**config.mk**
```make
export PLATFORM = ihp-sg13g2
export DESIGN_NAME = bcd_countdown_timer
export DESIGN_NICKNAME = d
export VERILOG_FILES = /design/src/rtl/bcd_countdown_timer.sv
export SDC_FILE = /design/constraint.sdc
export NUM_CORES = 1
export LEC_CHECK = 0
export BUFFER_PORTS_ARGS = -buffer_cell sg13g2_buf_2
export CORE_MARGIN = 17
export CORE_UTILIZATION = 50
export CTS_CLUSTER_SIZE = 6
export DETAILED_ROUTE_END_ITERATION = 12
export GPL_ROUTABILITY_DRIVEN = 0
export PLACE_DENSITY = 0.76
export SLEW_MARGIN = 20
export SYNTH_ARGS = -nofsm -noshare
export SYNTH_HDL_FRONTEND = slang
export SYNTH_SLANG_ARGS = --single-unit
export TNS_END_PERCENT = 5
```
**constraint.sdc**
```tcl
create_clock -name clk -period 4.3 [get_ports clk]
set_clock_uncertainty 0.2 [all_clocks]
set_input_delay 1.29 -clock clk [delete_from_list [all_inputs] [get_ports clk]]
set_output_delay 1.29 -clock clk [all_outputs]
set_load 0.01 [all_outputs]
```
**src/rtl/bcd_countdown_timer.sv**
```systemverilog
// Packed-BCD countdown timer with load/start/pause control and a one-cycle done pulse.
// All state advances on the falling edge of clk; reset is synchronous and active-high.
module bcd_countdown_timer #(
  parameter int unsigned DIGITS = 4
) (
  input  logic                  clk,
  input  logic                  reset,
  input  logic                  tick,
  input  logic                  load,
  input  logic [4*DIGITS-1:0]   preset,
  input  logic                  start,
  input  logic                  pause,
  output logic [4*DIGITS-1:0]   bcd,
  output logic                  running,
  output logic                  done,
  output logic                  zero,
  output logic                  preset_err
);

  localparam int unsigned W = 4 * DIGITS;

  typedef enum logic [1:0] {
    S_IDLE,
    S_RUN,
    S_PAUSED,
    S_DONE
  } state_t;

  state_t         r_state;
  state_t         w_state_nxt;
  logic [W-1:0]   r_bcd;
  logic [W-1:0]   w_bcd_nxt;
  logic [W-1:0]   w_bcd_dec;
  logic           r_running;
  logic           r_done;
  logic           w_done_nxt;
  logic           r_err;
  logic           w_err_nxt;
  logic           w_preset_ok;

  // Ripple-borrow BCD decrement: a 0 digit wraps to 9 and passes the borrow on.
  function automatic logic [W-1:0] bcd_dec(input logic [W-1:0] v);
    logic [W-1:0] r;
    logic         borrow;
    r      = v;
    borrow = 1'b1;
    for (int i = 0; i < int'(DIGITS); i++) begin
      if (borrow) begin
        if (v[4*i +: 4] == 4'd0) begin
          r[4*i +: 4] = 4'd9;
        end else begin
          r[4*i +: 4] = v[4*i +: 4] - 4'd1;
          borrow      = 1'b0;
        end
      end
    end
    return r;
  endfunction

  always_comb begin
    w_preset_ok = 1'b1;
    for (int i = 0; i < int'(DIGITS); i++) begin
      if (preset[4*i +: 4] > 4'd9) w_preset_ok = 1'b0;
    end
  end

  assign w_bcd_dec = bcd_dec(r_bcd);

  // Next-state: load > pause > start > tick; a request that does not apply falls through.
  always_comb begin
    w_state_nxt = r_state;
    w_bcd_nxt   = r_bcd;
    w_done_nxt  = 1'b0;
    w_err_nxt   = r_err;
    if (load && (r_state != S_RUN)) begin
      if (w_preset_ok) begin
        w_bcd_nxt   = preset;
        w_state_nxt = S_IDLE;
        w_err_nxt   = 1'b0;
      end else begin
        w_err_nxt   = 1'b1;
      end
    end else if (pause && (r_state == S_RUN)) begin
      w_state_nxt = S_PAUSED;
    end else if (start && ((r_state == S_IDLE) || (r_state == S_PAUSED))) begin
      if (r_bcd != '0) begin
        w_state_nxt = S_RUN;
      end else begin
        w_state_nxt = S_DONE;
        w_done_nxt  = 1'b1;
      end
    end else if (tick && (r_state == S_RUN)) begin
      w_bcd_nxt = w_bcd_dec;
      if (w_bcd_dec == '0) begin
        w_state_nxt = S_DONE;
        w_done_nxt  = 1'b1;
      end
    end
  end

  always_ff @(negedge clk) begin
    if (reset) begin
      r_state   <= S_IDLE;
      r_bcd     <= '0;
      r_running <= 1'b0;
      r_done    <= 1'b0;
      r_err     <= 1'b0;
    end else begin
      r_state   <= w_state_nxt;
      r_bcd     <= w_bcd_nxt;
      r_running <= (w_state_nxt == S_RUN);
      r_done    <= w_done_nxt;
      r_err     <= w_err_nxt;
    end
  end

  assign bcd        = r_bcd;
  assign running    = r_running;
  assign done       = r_done;
  assign preset_err = r_err;
  assign zero       = (r_bcd == '0);

endmodule

```
==> metrics, run 1 <==
Slew Viols, Final=0; drt wl/cell=about 22 um; switching power=around 0.15 mW; share of cells above drive strength 1=around 23%; Worst Setup End Kind=output pin; leading area contributor after synthesis=dfrbpq_1; total track usage=under 10%; post-DR vias/cell=around 5.8; hold depth=2; wire length on Metal2=3.655 mm; Synth Register Bits=21; Setup Fix Bufs, Post-CTS=0; Final Hold Viols=0; Flop pwr share=around 50%; cells on worst reg2reg path=7; iteration count of the initial detailed-routing pass=4; Die X=around 110 um; port bufs=41; Die Ht=approximately 110 um; core box area=~4900 um^2; total of max-cap violations=0; Area Growth Syn to Fin=45.34%; number of global-route vias before repair=approximately 1.8k; final hold slack=0.1620 ns; CP Launch Point=bcd[10]; largest net degree at the start of global routing=9; WHS Endpoint=preset_err; Net Sw Frac=between 20% and 30%; CTS tree=done; Arrival @ worst endpoint=between 3 and 4 ns; reg2reg start=bcd[0]; worst setup margin=-0.3526 ns; Syn Area/Cell=roughly 14 um^2; fin nets=345; CTS Root Cell=buf_4; total number of vias=1884; post-placement cell area=3531 um^2; combinational fraction of design power=a little under a quarter; failing checks=negative setup slack; VDD IR max=roughly 1.1 mV; unrepaired setup endpoints after global routing=true; Pint=0.3981 mW; synth top area cells=dfrbpq_1, a21oi_1, o21ai_1, nand2_1, nor2_1; die area=roughly 11000 um^2; ys flop type=dfrbpq_1; power density of the placed cells=approximately 140 nW/um^2; final instance area=approximately 3800 um^2; first-pass GRT wire length=approximately 11 mm; initial DRC count=between 150 and 200; clk sinks=21; number of distinct library cells after synthesis=28; final setup fails=19; Slew headroom=88.54%; setup slack, reg-to-reg=roughly 2.6 ns; std cell rows=18; number of diodes=0; status=finished with violations; worst path required time=2.81 ns; Tapcell Cnt=0; H-tree lvl count=2; Num CTS Buffers=5; Reg clk slew, reported paths=~0.030 ns; DP HPWL=5.439 mm; IO Count=42; ANT nets after route=0; Synth Cell Area=2629 um^2; final core occ=78.00%; HP Class=flip-flop to flip-flop; CP Launch Type=flip-flop; WL Metal4=~650 um; worst-path fanout max=2; sequential share of the synthesized area=39.13%; Metal3 wire length=about 2.7 mm; RR Endpoint=bcd[13]; total grt overflow=0; DR DRC count=0; Slew @ Worst Pin=between 0.2 and 0.3 ns; worst skew pair latency=roughly 0.20 ns; final WL=roughly 7 mm; initial antenna violation count=0; worst-case clock buffer depth=2; Clk pwr share=between 20% and 30%; most frequent cell after synthesis=a21oi_1; Total Power=approximately 0.55 mW; max-fanout violation count=0; Synth warnings=1; share of the synthesized area in the top cell type=about two fifths; static leakage=a little under 90 nW; hold path start=preset_err; synth cell count leaders=a21oi_1, dfrbpq_1, o21ai_1; critical path class=flip-flop to output pin; Post-Synthesis Cells=190; # fillers=approximately 240; Initial Utilization=approximately 54%
layout by cell type (no fill, tap or decap), types with 7 or more instances in the layout:
| cell type | synthesis | routed |
|---|---|---|
| o21ai_1 | 20 | 20 |
| inv_1 | 6 | 29 |
| tiehi | 1 | 21 |
| a21oi_1 | 24 | 21 |
| buf_1 | 9 | 42 |
| buf_4 | 1 | 7 |
| nand2_1 | 19 | 17 |
| nand3_1 | 11 | 11 |
| dfrbpq_1 | 21 | 18 |
| buf_2 | 2 | 50 |
| a21o_1 | 8 | 7 |
| nor2_1 | 17 | 17 |
power groups by stage:
stage	clock network, mW	registers, mW	logic (mW)
3_5_place_dp	0.0218	0.285	0.122
2_1_floorplan	0.0218	0.288	0.0685
3_3_place_gp	0.0218	0.284	0.118
4_1_cts	0.136	0.282	0.125
6_report	0.138	0.283	0.130
5_1_grt	0.157	0.283	0.142
critical path: stages, from the launching register on:
cell	delay (ns)
dfrbpq_1	0.18
or4_1	0.24
nor4_2	0.16
and3_1	0.15
buf_2	0.09
per-layer routing:
metal / share of wire (%) / vias to the layer above / global-route usage, %
Metal4: 9.2 / 2 / 0.4737
Metal5: 0.072 / - / 0
Metal1: - / 941 / -
Metal3: 38 / 138 / 11.81
Metal2: 52 / 803 / 24.46
state kept, by name, indices dropped and copies added, names as in the netlist:
signal,cells
running,1
bcd,16
r_state,2
preset_err,1
done,1
layout make-up:
cell class	count	area (um^2)	share of cell area, %
Clock inverter	24	130.6	3.419
Inverter	5	27.22	0.7123
Tie cell	21	152.4	3.989
Timing Repair Buffer	98	903.6	23.65
Multi-Input combinational cell	150	1501	39.27
Clock buffer	5	72.58	1.899
Sequential cell	21	1034	27.07
kinds of logic after synthesis:
kind of cell	count (synthesis)	share of synthesized area (%)
DFF	21	39.13
other	1	0.2761
buffers and inverters	18	4.969
and+or+nand+nor	91	32.02
muxes	5	3.451
AOI/OAI and AO/OA	54	20.15
metrics by stage:
step                worst slack [ns]  cells  setup TNS [ns]
finish                       -0.3526    324          -2.258
global route                 -0.4249    324          -2.875
floorplan                    -0.1487    210          -2.397
CTS                          -0.3462    324          -2.450
global placement             -0.3539    296          -6.600
detailed placement           -0.3994    296          -6.624
how the worst max path moves through the flow:
stage,endpoint,slack (ns)
6_report,zero,-0.35
2_1_floorplan,zero,-0.15
5_1_grt,zero,-0.42
4_1_cts,zero,-0.35
3_5_place_dp,bcd[1],-0.40
3_3_place_gp,bcd[5],-0.35
repair_timing:
action | CTS | global route
hold buffers | 0 | 0
resized for setup | 7 | 8
setup endpoints to repair | 21 | 24
hold endpoints to repair | 0 | 0
pin swaps | 7 | 2
(Power assumes the default switching activity.)
==> run 2, diff against run 1 <==
--- a/config.mk
+++ b/config.mk
@@ -12,6 +12,7 @@
 export DETAILED_ROUTE_END_ITERATION = 12
 export GPL_ROUTABILITY_DRIVEN = 0
 export PLACE_DENSITY = 0.76
+export SETUP_SLACK_MARGIN = 0.02
 export SLEW_MARGIN = 20
 export SYNTH_ARGS = -nofsm -noshare
 export SYNTH_HDL_FRONTEND = slang
==> run 2 against run 1 <==
Against the previous run: the flow still finishes with violations (negative setup slack); wire length up 0.53%; final cell count is the same; flip-flop and latch count stayed put; critical path type unchanged; critical endpoint unchanged; largest cell class unchanged.
==> metrics, run 2 (same netlist as run 1, synthesis figures left out) <==
status=finished with violations; failing checks=negative setup slack; Flop pwr share=51.3% (about the same); largest net degree at the start of global routing=9 (unchanged); HP Class=flip-flop to flip-flop; slowest stage delay, CP=0.24 ns (about the same); Clk pwr share=24.9% (about the same); worst setup margin=-0.3508 ns (+0.001868 ns); critical-path cell list=or4_1 -> nor4_2 -> and3_1 -> buf_2; number of diodes=0 (unchanged); static leakage=87.84 nW (+0.56%); core box area=4899 um^2 (unchanged); final setup fails=19 (unchanged); # fillers=236 (-2.9%); Setup Fix Bufs, Post-CTS=0 (unchanged); final WL=7.015 mm (+0.53%); Num CTS Buffers=5 (unchanged); DR DRC count=0 (unchanged); Slew headroom=86.70% (-1.8 points); Reg clk slew, reported paths=0.03 ns (about the same); ANT nets after route=0 (unchanged); post-DR vias/cell=5.698 (-2.0%); iteration count of the initial detailed-routing pass=4 (unchanged); busiest grt layer=Metal2; Crit-path slowest cell=or4_1; Pint=0.3991 mW (+0.24%); final instance area=3845 um^2 (+0.62%); unrepaired setup endpoints after global routing=true; worst-path fanout max=2 (unchanged); max-fanout violation count=0 (unchanged); switching power=0.1518 mW (-0.16%); clk sinks=21 (unchanged); die area=11340 um^2 (unchanged); combinational fraction of design power=23.8% (+0.2 points); final hold slack=0.1606 ns (-0.001399 ns); post-placement cell area=3531 um^2 (unchanged); most frequent cells in the layout=buf_2, buf_1, inv_1; commonest non-fill, non-tap cell in the layout=buf_2; max reg flops=16 (unchanged); IO Count=42 (unchanged); total number of vias=1846 (-2.0%); CP delay by family, top=simple AND/OR/NAND/NOR gates; CTS Root Cell=buf_4; Arrival @ worst endpoint=3.16 ns (about the same); Metal4 GRT Util=0.3445% (-0.13 points); Area Growth Syn to Fin=46.24%; grt Metal3 use=11.78% (-0.033 points); share of cells above drive strength 1=24.38% (+1.2 points); Net Sw Frac=27.55% (-0.081 points); VDD IR max=1.104 mV (about the same); total track usage=8.800% (+0.028 points); Tapcell Cnt=0 (unchanged); Slew @ Worst Pin=0.3336 ns (+0.04629 ns); drt wl/cell=21.65 um (+0.53%); CP Launch Type=flip-flop; first-pass GRT wire length=11.19 mm (+0.19%); worst path required time=2.81 ns (about the same); Final Hold Viols=0 (unchanged); total of max-cap violations=0 (unchanged); initial DRC count=121 (-28%); port bufs=41 (unchanged); power density of the placed cells=143.3 nW/um^2 (-0.48%); CP Buf/Inv Count=1 (unchanged); Die Ht=106.5 um (unchanged); initial antenna violation count=0 (unchanged); worst skew pair latency=0.20 ns (about the same); worst-case clock buffer depth=2 (unchanged); fin nets=345 (unchanged); H-tree lvl count=2 (unchanged); Hold-fix buffers, CTS=0 (unchanged); Initial Utilization=53.67% (unchanged); Die X=106.5 um (unchanged); std cell rows=18 (unchanged); total grt overflow=0 (unchanged); CTS tree=done; Worst Setup End Kind=output pin; Metal2 Usage GRT=24.76% (+0.30 points); DP HPWL=5.439 mm (unchanged); number of global-route vias before repair=1785 (-0.39%); Slew Viols, Final=0 (unchanged); critical path class=flip-flop to output pin
[run 2: cell types whose count changed in the layout (fill, tap and decap cells not counted)]
cell and delta:
buf_4 +3, buf_1 -4, buf_2 +1
[run 2: power by group through the flow]
stage / logic [mW] / clock network [mW] / registers (mW)
2_1_floorplan: 0.0685 / 0.0218 / 0.288
3_3_place_gp: 0.118 / 0.0218 / 0.284
3_5_place_dp: 0.122 / 0.0218 / 0.285
4_1_cts: 0.125 / 0.136 / 0.282
5_1_grt: 0.143 / 0.157 / 0.283
6_report: 0.131 / 0.137 / 0.283
[run 2: tightest hold or removal path, delay by kind of cell, from the launching register on]
kind	cells	cell delay, ns
DFF	1	0.18
AOI/OAI and AO/OA	1	0.10
and+or+nand+nor	1	0.04
[run 2: per-layer routing]
metal	routed length, um	vias to the layer above
Metal3	2672	109
Metal1	-	940
Metal4	535	2
Metal5	9	-
Metal2	3799	795
[run 2: final cells by class]
cell class / count / area [um^2] / area share (%)
Sequential cell: 21 / 1034 / 26.90
Tie cell: 21 / 152.4 / 3.964
Clock inverter: 24 / 130.6 / 3.398
Clock buffer: 5 / 72.58 / 1.888
Multi-Input combinational cell: 150 / 1501 / 39.03
Timing Repair Buffer: 98 / 927.2 / 24.12
Inverter: 5 / 27.22 / 0.7079
[run 2: timing repair]
action | in CTS | in global routing
pin swaps | 7 | 2
gates resized for setup | 9 | 13
endpoints found under the setup margin | 23 | 29
[run 2: worst paths after layout]
check / endpoint / cells past startpoint / start / slack, ns
hold reg to reg: preset_err / 2 / preset_err / 0.16
setup / recovery: zero / 4 / bcd[10] / -0.35
hold / removal: preset_err / 2 / preset_err / 0.16
setup reg to reg: bcd[13] / 7 / bcd[0] / 2.62
[run 2: per-stage QoR]
step	utilization (%)	TNS (ns)	total power, mW	setup WS, ns	instances
finish	78.48	-1.968	0.5509	-0.3508	324
global route	78.48	-2.864	0.5833	-0.4249	324
CTS	77.22	-2.447	0.5438	-0.3462	324
detailed placement	72.07	-6.624	0.4286	-0.3994	296
global placement	72.07	-6.600	0.4240	-0.3539	296
floorplan	-	-2.397	0.3785	-0.1487	210
==> run 3, diff against run 2 <==
--- a/config.mk
+++ b/config.mk
@@ -5,6 +5,7 @@
 export SDC_FILE = /design/constraint.sdc
 export NUM_CORES = 1
 export LEC_CHECK = 0
+export ABC_AREA = 1
 export BUFFER_PORTS_ARGS = -buffer_cell sg13g2_buf_2
 export CORE_MARGIN = 17
 export CORE_UTILIZATION = 50
==> run 3 against run 2 <==
Against the previous run: the flow still finishes with violations (negative setup slack); largest power group unchanged; wire length shrank 10%; critical endpoint unchanged; die area increased by 0.23%; critical path type unchanged; critical path depth grew 6; non-clock buffer count is 1 higher; flip-flop and latch count did not move; utilization up 0.26 points; final cell count grew 5.9%; register-to-register slack lost 0.49 ns; synthesized area rose by 0.35%; via count decreased by 2.6%; cell area grew 0.33%.
==> metrics, run 3 <==
DP HPWL=4.947 mm (-9.0%); WL Metal4=327 um (-39%); ANT nets after route=0 (unchanged); Synth warnings=1 (unchanged); hold depth=2 (unchanged); core box area=4899 um^2 (unchanged); max-fanout violation count=0 (unchanged); Slew headroom=91.21% (+4.5 points); register area=1034 um^2 (unchanged); total of max-cap violations=0 (unchanged); Clk pwr share=22.4% (-2.5 points); Reg clk slew, reported paths=0.03 ns (about the same); Slew Viols, Final=0 (unchanged); CTS tree=done; setup tns final=-2.816 ns (-0.8483 ns); CP Launch Type=flip-flop; drt wl/cell=18.41 um (-15%); Area Growth Syn to Fin=46.22% (about the same); leading area contributor after synthesis=dfrbpq_1; hold path start=preset_err; CTS Root Cell=buf_4; share of the synthesized area in the top cell type=39.00% (-0.13 points); cells on worst reg2reg path=16 (+9); most frequent cells in the layout=buf_2, buf_1, inv_1; port bufs=41 (unchanged); RR Endpoint=r_state[1]; H-tree lvl count=2 (unchanged); Die X=106.6 um (+0.12%); HP Class=flip-flop to flip-flop; Post-Synthesis Cells=202 (+6.3%); worst path required time=2.81 ns (about the same); static leakage=84.30 nW (-4.0%); combinational fraction of design power=28.6% (+4.8 points); largest net degree at the start of global routing=9 (unchanged); DR DRC count=0 (unchanged); Pint=0.4284 mW (+7.3%); failing checks=negative setup slack; synth cell count leaders=nand2_1, a21oi_1, inv_1; Syn Area/Cell=13.06 um^2 (-5.6%); first-pass GRT wire length=10.35 mm (-7.5%); clk sinks=21 (unchanged); reg2reg start=bcd[4]; commonest non-fill, non-tap cell in the layout=buf_2; total grt overflow=0 (unchanged); Net Sw Frac=29.78% (+2.2 points); total track usage=8.361% (-0.44 points); critical path class=flip-flop to output pin; CP Launch Point=bcd[0]; final WL=6.315 mm (-10%); Worst Setup End Kind=output pin; worst-case clock buffer depth=2 (unchanged); # fillers=251 (+6.4%); max reg flops=16 (unchanged); initial antenna violation count=0 (unchanged); Initial Utilization=53.85% (+0.19 points); worst setup margin=-0.7248 ns (-0.3740 ns); std cell rows=18 (unchanged); sequential share of the synthesized area=39.00% (-0.13 points); post-DR vias/cell=5.242 (-8.0%); share of cells above drive strength 1=24.78% (+0.40 points); Final Hold Viols=0 (unchanged); WHS Endpoint=preset_err; number of distinct library cells after synthesis=26 (-7.1%); initial DRC count=121 (unchanged); Slew @ Worst Pin=0.2203 ns (-0.1133 ns); setup slack, reg-to-reg=2.13 ns (-0.49 ns); Top Layer Used=Metal4; Arrival @ worst endpoint=3.53 ns (+0.37 ns); IO Count=42 (unchanged); Tapcell Cnt=0 (unchanged); wire length on Metal2=3.273 mm (-14%); area of the multi-input gates=1404 um^2 (-6.4%); number of diodes=0 (unchanged); synth top area cells=dfrbpq_1, a21oi_1, nand2_1, o21ai_1, inv_1; Num CTS Buffers=5 (unchanged); ys flop type=dfrbpq_1; number of global-route vias before repair=1783 (-0.11%); status=finished with violations; iteration count of the initial detailed-routing pass=4 (unchanged); Synth Register Bits=21 (unchanged); unrepaired setup endpoints after global routing=true; most frequent cell after synthesis=nand2_1; fin nets=364 (+5.5%); total number of vias=1798 (-2.6%); power density of the placed cells=158.2 nW/um^2 (+10%); Total Power=0.6102 mW (+11%); switching power=0.1817 mW (+20%); final setup fails=20 (+1); Flop pwr share=49.0% (-2.3 points); die area=11370 um^2 (+0.23%); worst skew pair latency=0.20 ns (about the same); Die Ht=106.6 um (+0.12%); worst-path fanout max=2 (unchanged); Synth Cell Area=2638 um^2 (+0.35%); VDD IR max=2.079 mV (+88%); Metal3 wire length=2.714 mm (+1.6%)
[run 3: kinds of logic (layout without fill, tap and decap cells)]
family                 after synthesis  in the layout  share of synthesized area, %
other                                1             21                        0.2751
buffers and inverters               31            152                         8.666
XOR/XNOR                             1              1                        0.5502
flip-flops                          21             21                         39.00
AO/OA/AOI/OAI                       60             60                         22.01
AND/OR/NAND/NOR                     88             88                         29.50
[run 3: critical path, stage by stage (launching register included)]
cell	delay, ns
dfrbpq_2	0.19
nor2_2	0.06
nand3_1	0.12
nor3_2	0.11
nand3_1	0.14
nor3_2	0.11
nand3_1	0.11
nor3_2	0.10
nand3_1	0.11
inv_1	0.05
buf_2	0.08
[run 3: worst max-delay path by stage]
stage	end	slack, ns	depth (start not counted)
after global placement	r_state[1]	-0.59	15
after global routing	zero	-0.88	10
after CTS	zero	-0.72	10
after detailed placement	r_state[1]	-0.64	15
after floorplan	zero	-0.58	9
final	zero	-0.72	10
[run 3: power by group through the flow]
stage	Clock, mW	Combinational [mW]	Sequential [mW]
6_report	0.136	0.175	0.299
5_1_grt	0.158	0.196	0.301
4_1_cts	0.138	0.169	0.298
3_5_place_dp	0.0218	0.161	0.300
3_3_place_gp	0.0218	0.159	0.300
2_1_floorplan	0.0218	0.0871	0.308
[run 3: area by class of cell]
class / instances / area share (%)
inverters: 24 / 3.669
clock buffers: 5 / 1.881
repair buffers: 99 / 23.89
flip-flops and latches: 21 / 26.81
tie cells: 21 / 3.951
multi-input cells: 149 / 36.41
clock inverters: 24 / 3.387
[run 3: timing repair]
| item | CTS | global route |
|---|---|---|
| setup endpoints to repair | 22 | 30 |
| pin swaps | 8 | 3 |
| setup buffers | 1 | 0 |
| resized for setup | 13 | 13 |
| hold buffers | 0 | 0 |
[run 3: routing by layer]
metal / vias to the layer above / global-route usage [%]
Metal3: 56 / 12.93
Metal2: 780 / 21.58
Metal5: - / 0
Metal4: 0 / 0
Metal1: 962 / -
[run 3: per-stage QoR]
| stage | worst slack (ns) | utilization [%] | std cells | cell area (um^2) | hold WS [ns] |
|---|---|---|---|---|---|
| floorplan | -0.5769 | - | 222 | 2783 | 0.09443 |
| global placement | -0.5872 | 71.70 | 314 | 3513 | 0.1046 |
| detailed placement | -0.6374 | 71.70 | 314 | 3513 | 0.1089 |
| CTS | -0.7161 | 77.78 | 343 | 3810 | 0.1162 |
| global route | -0.8798 | 78.74 | 343 | 3857 | 0.1391 |
| finish | -0.7248 | 78.74 | 343 | 3857 | 0.1211 |
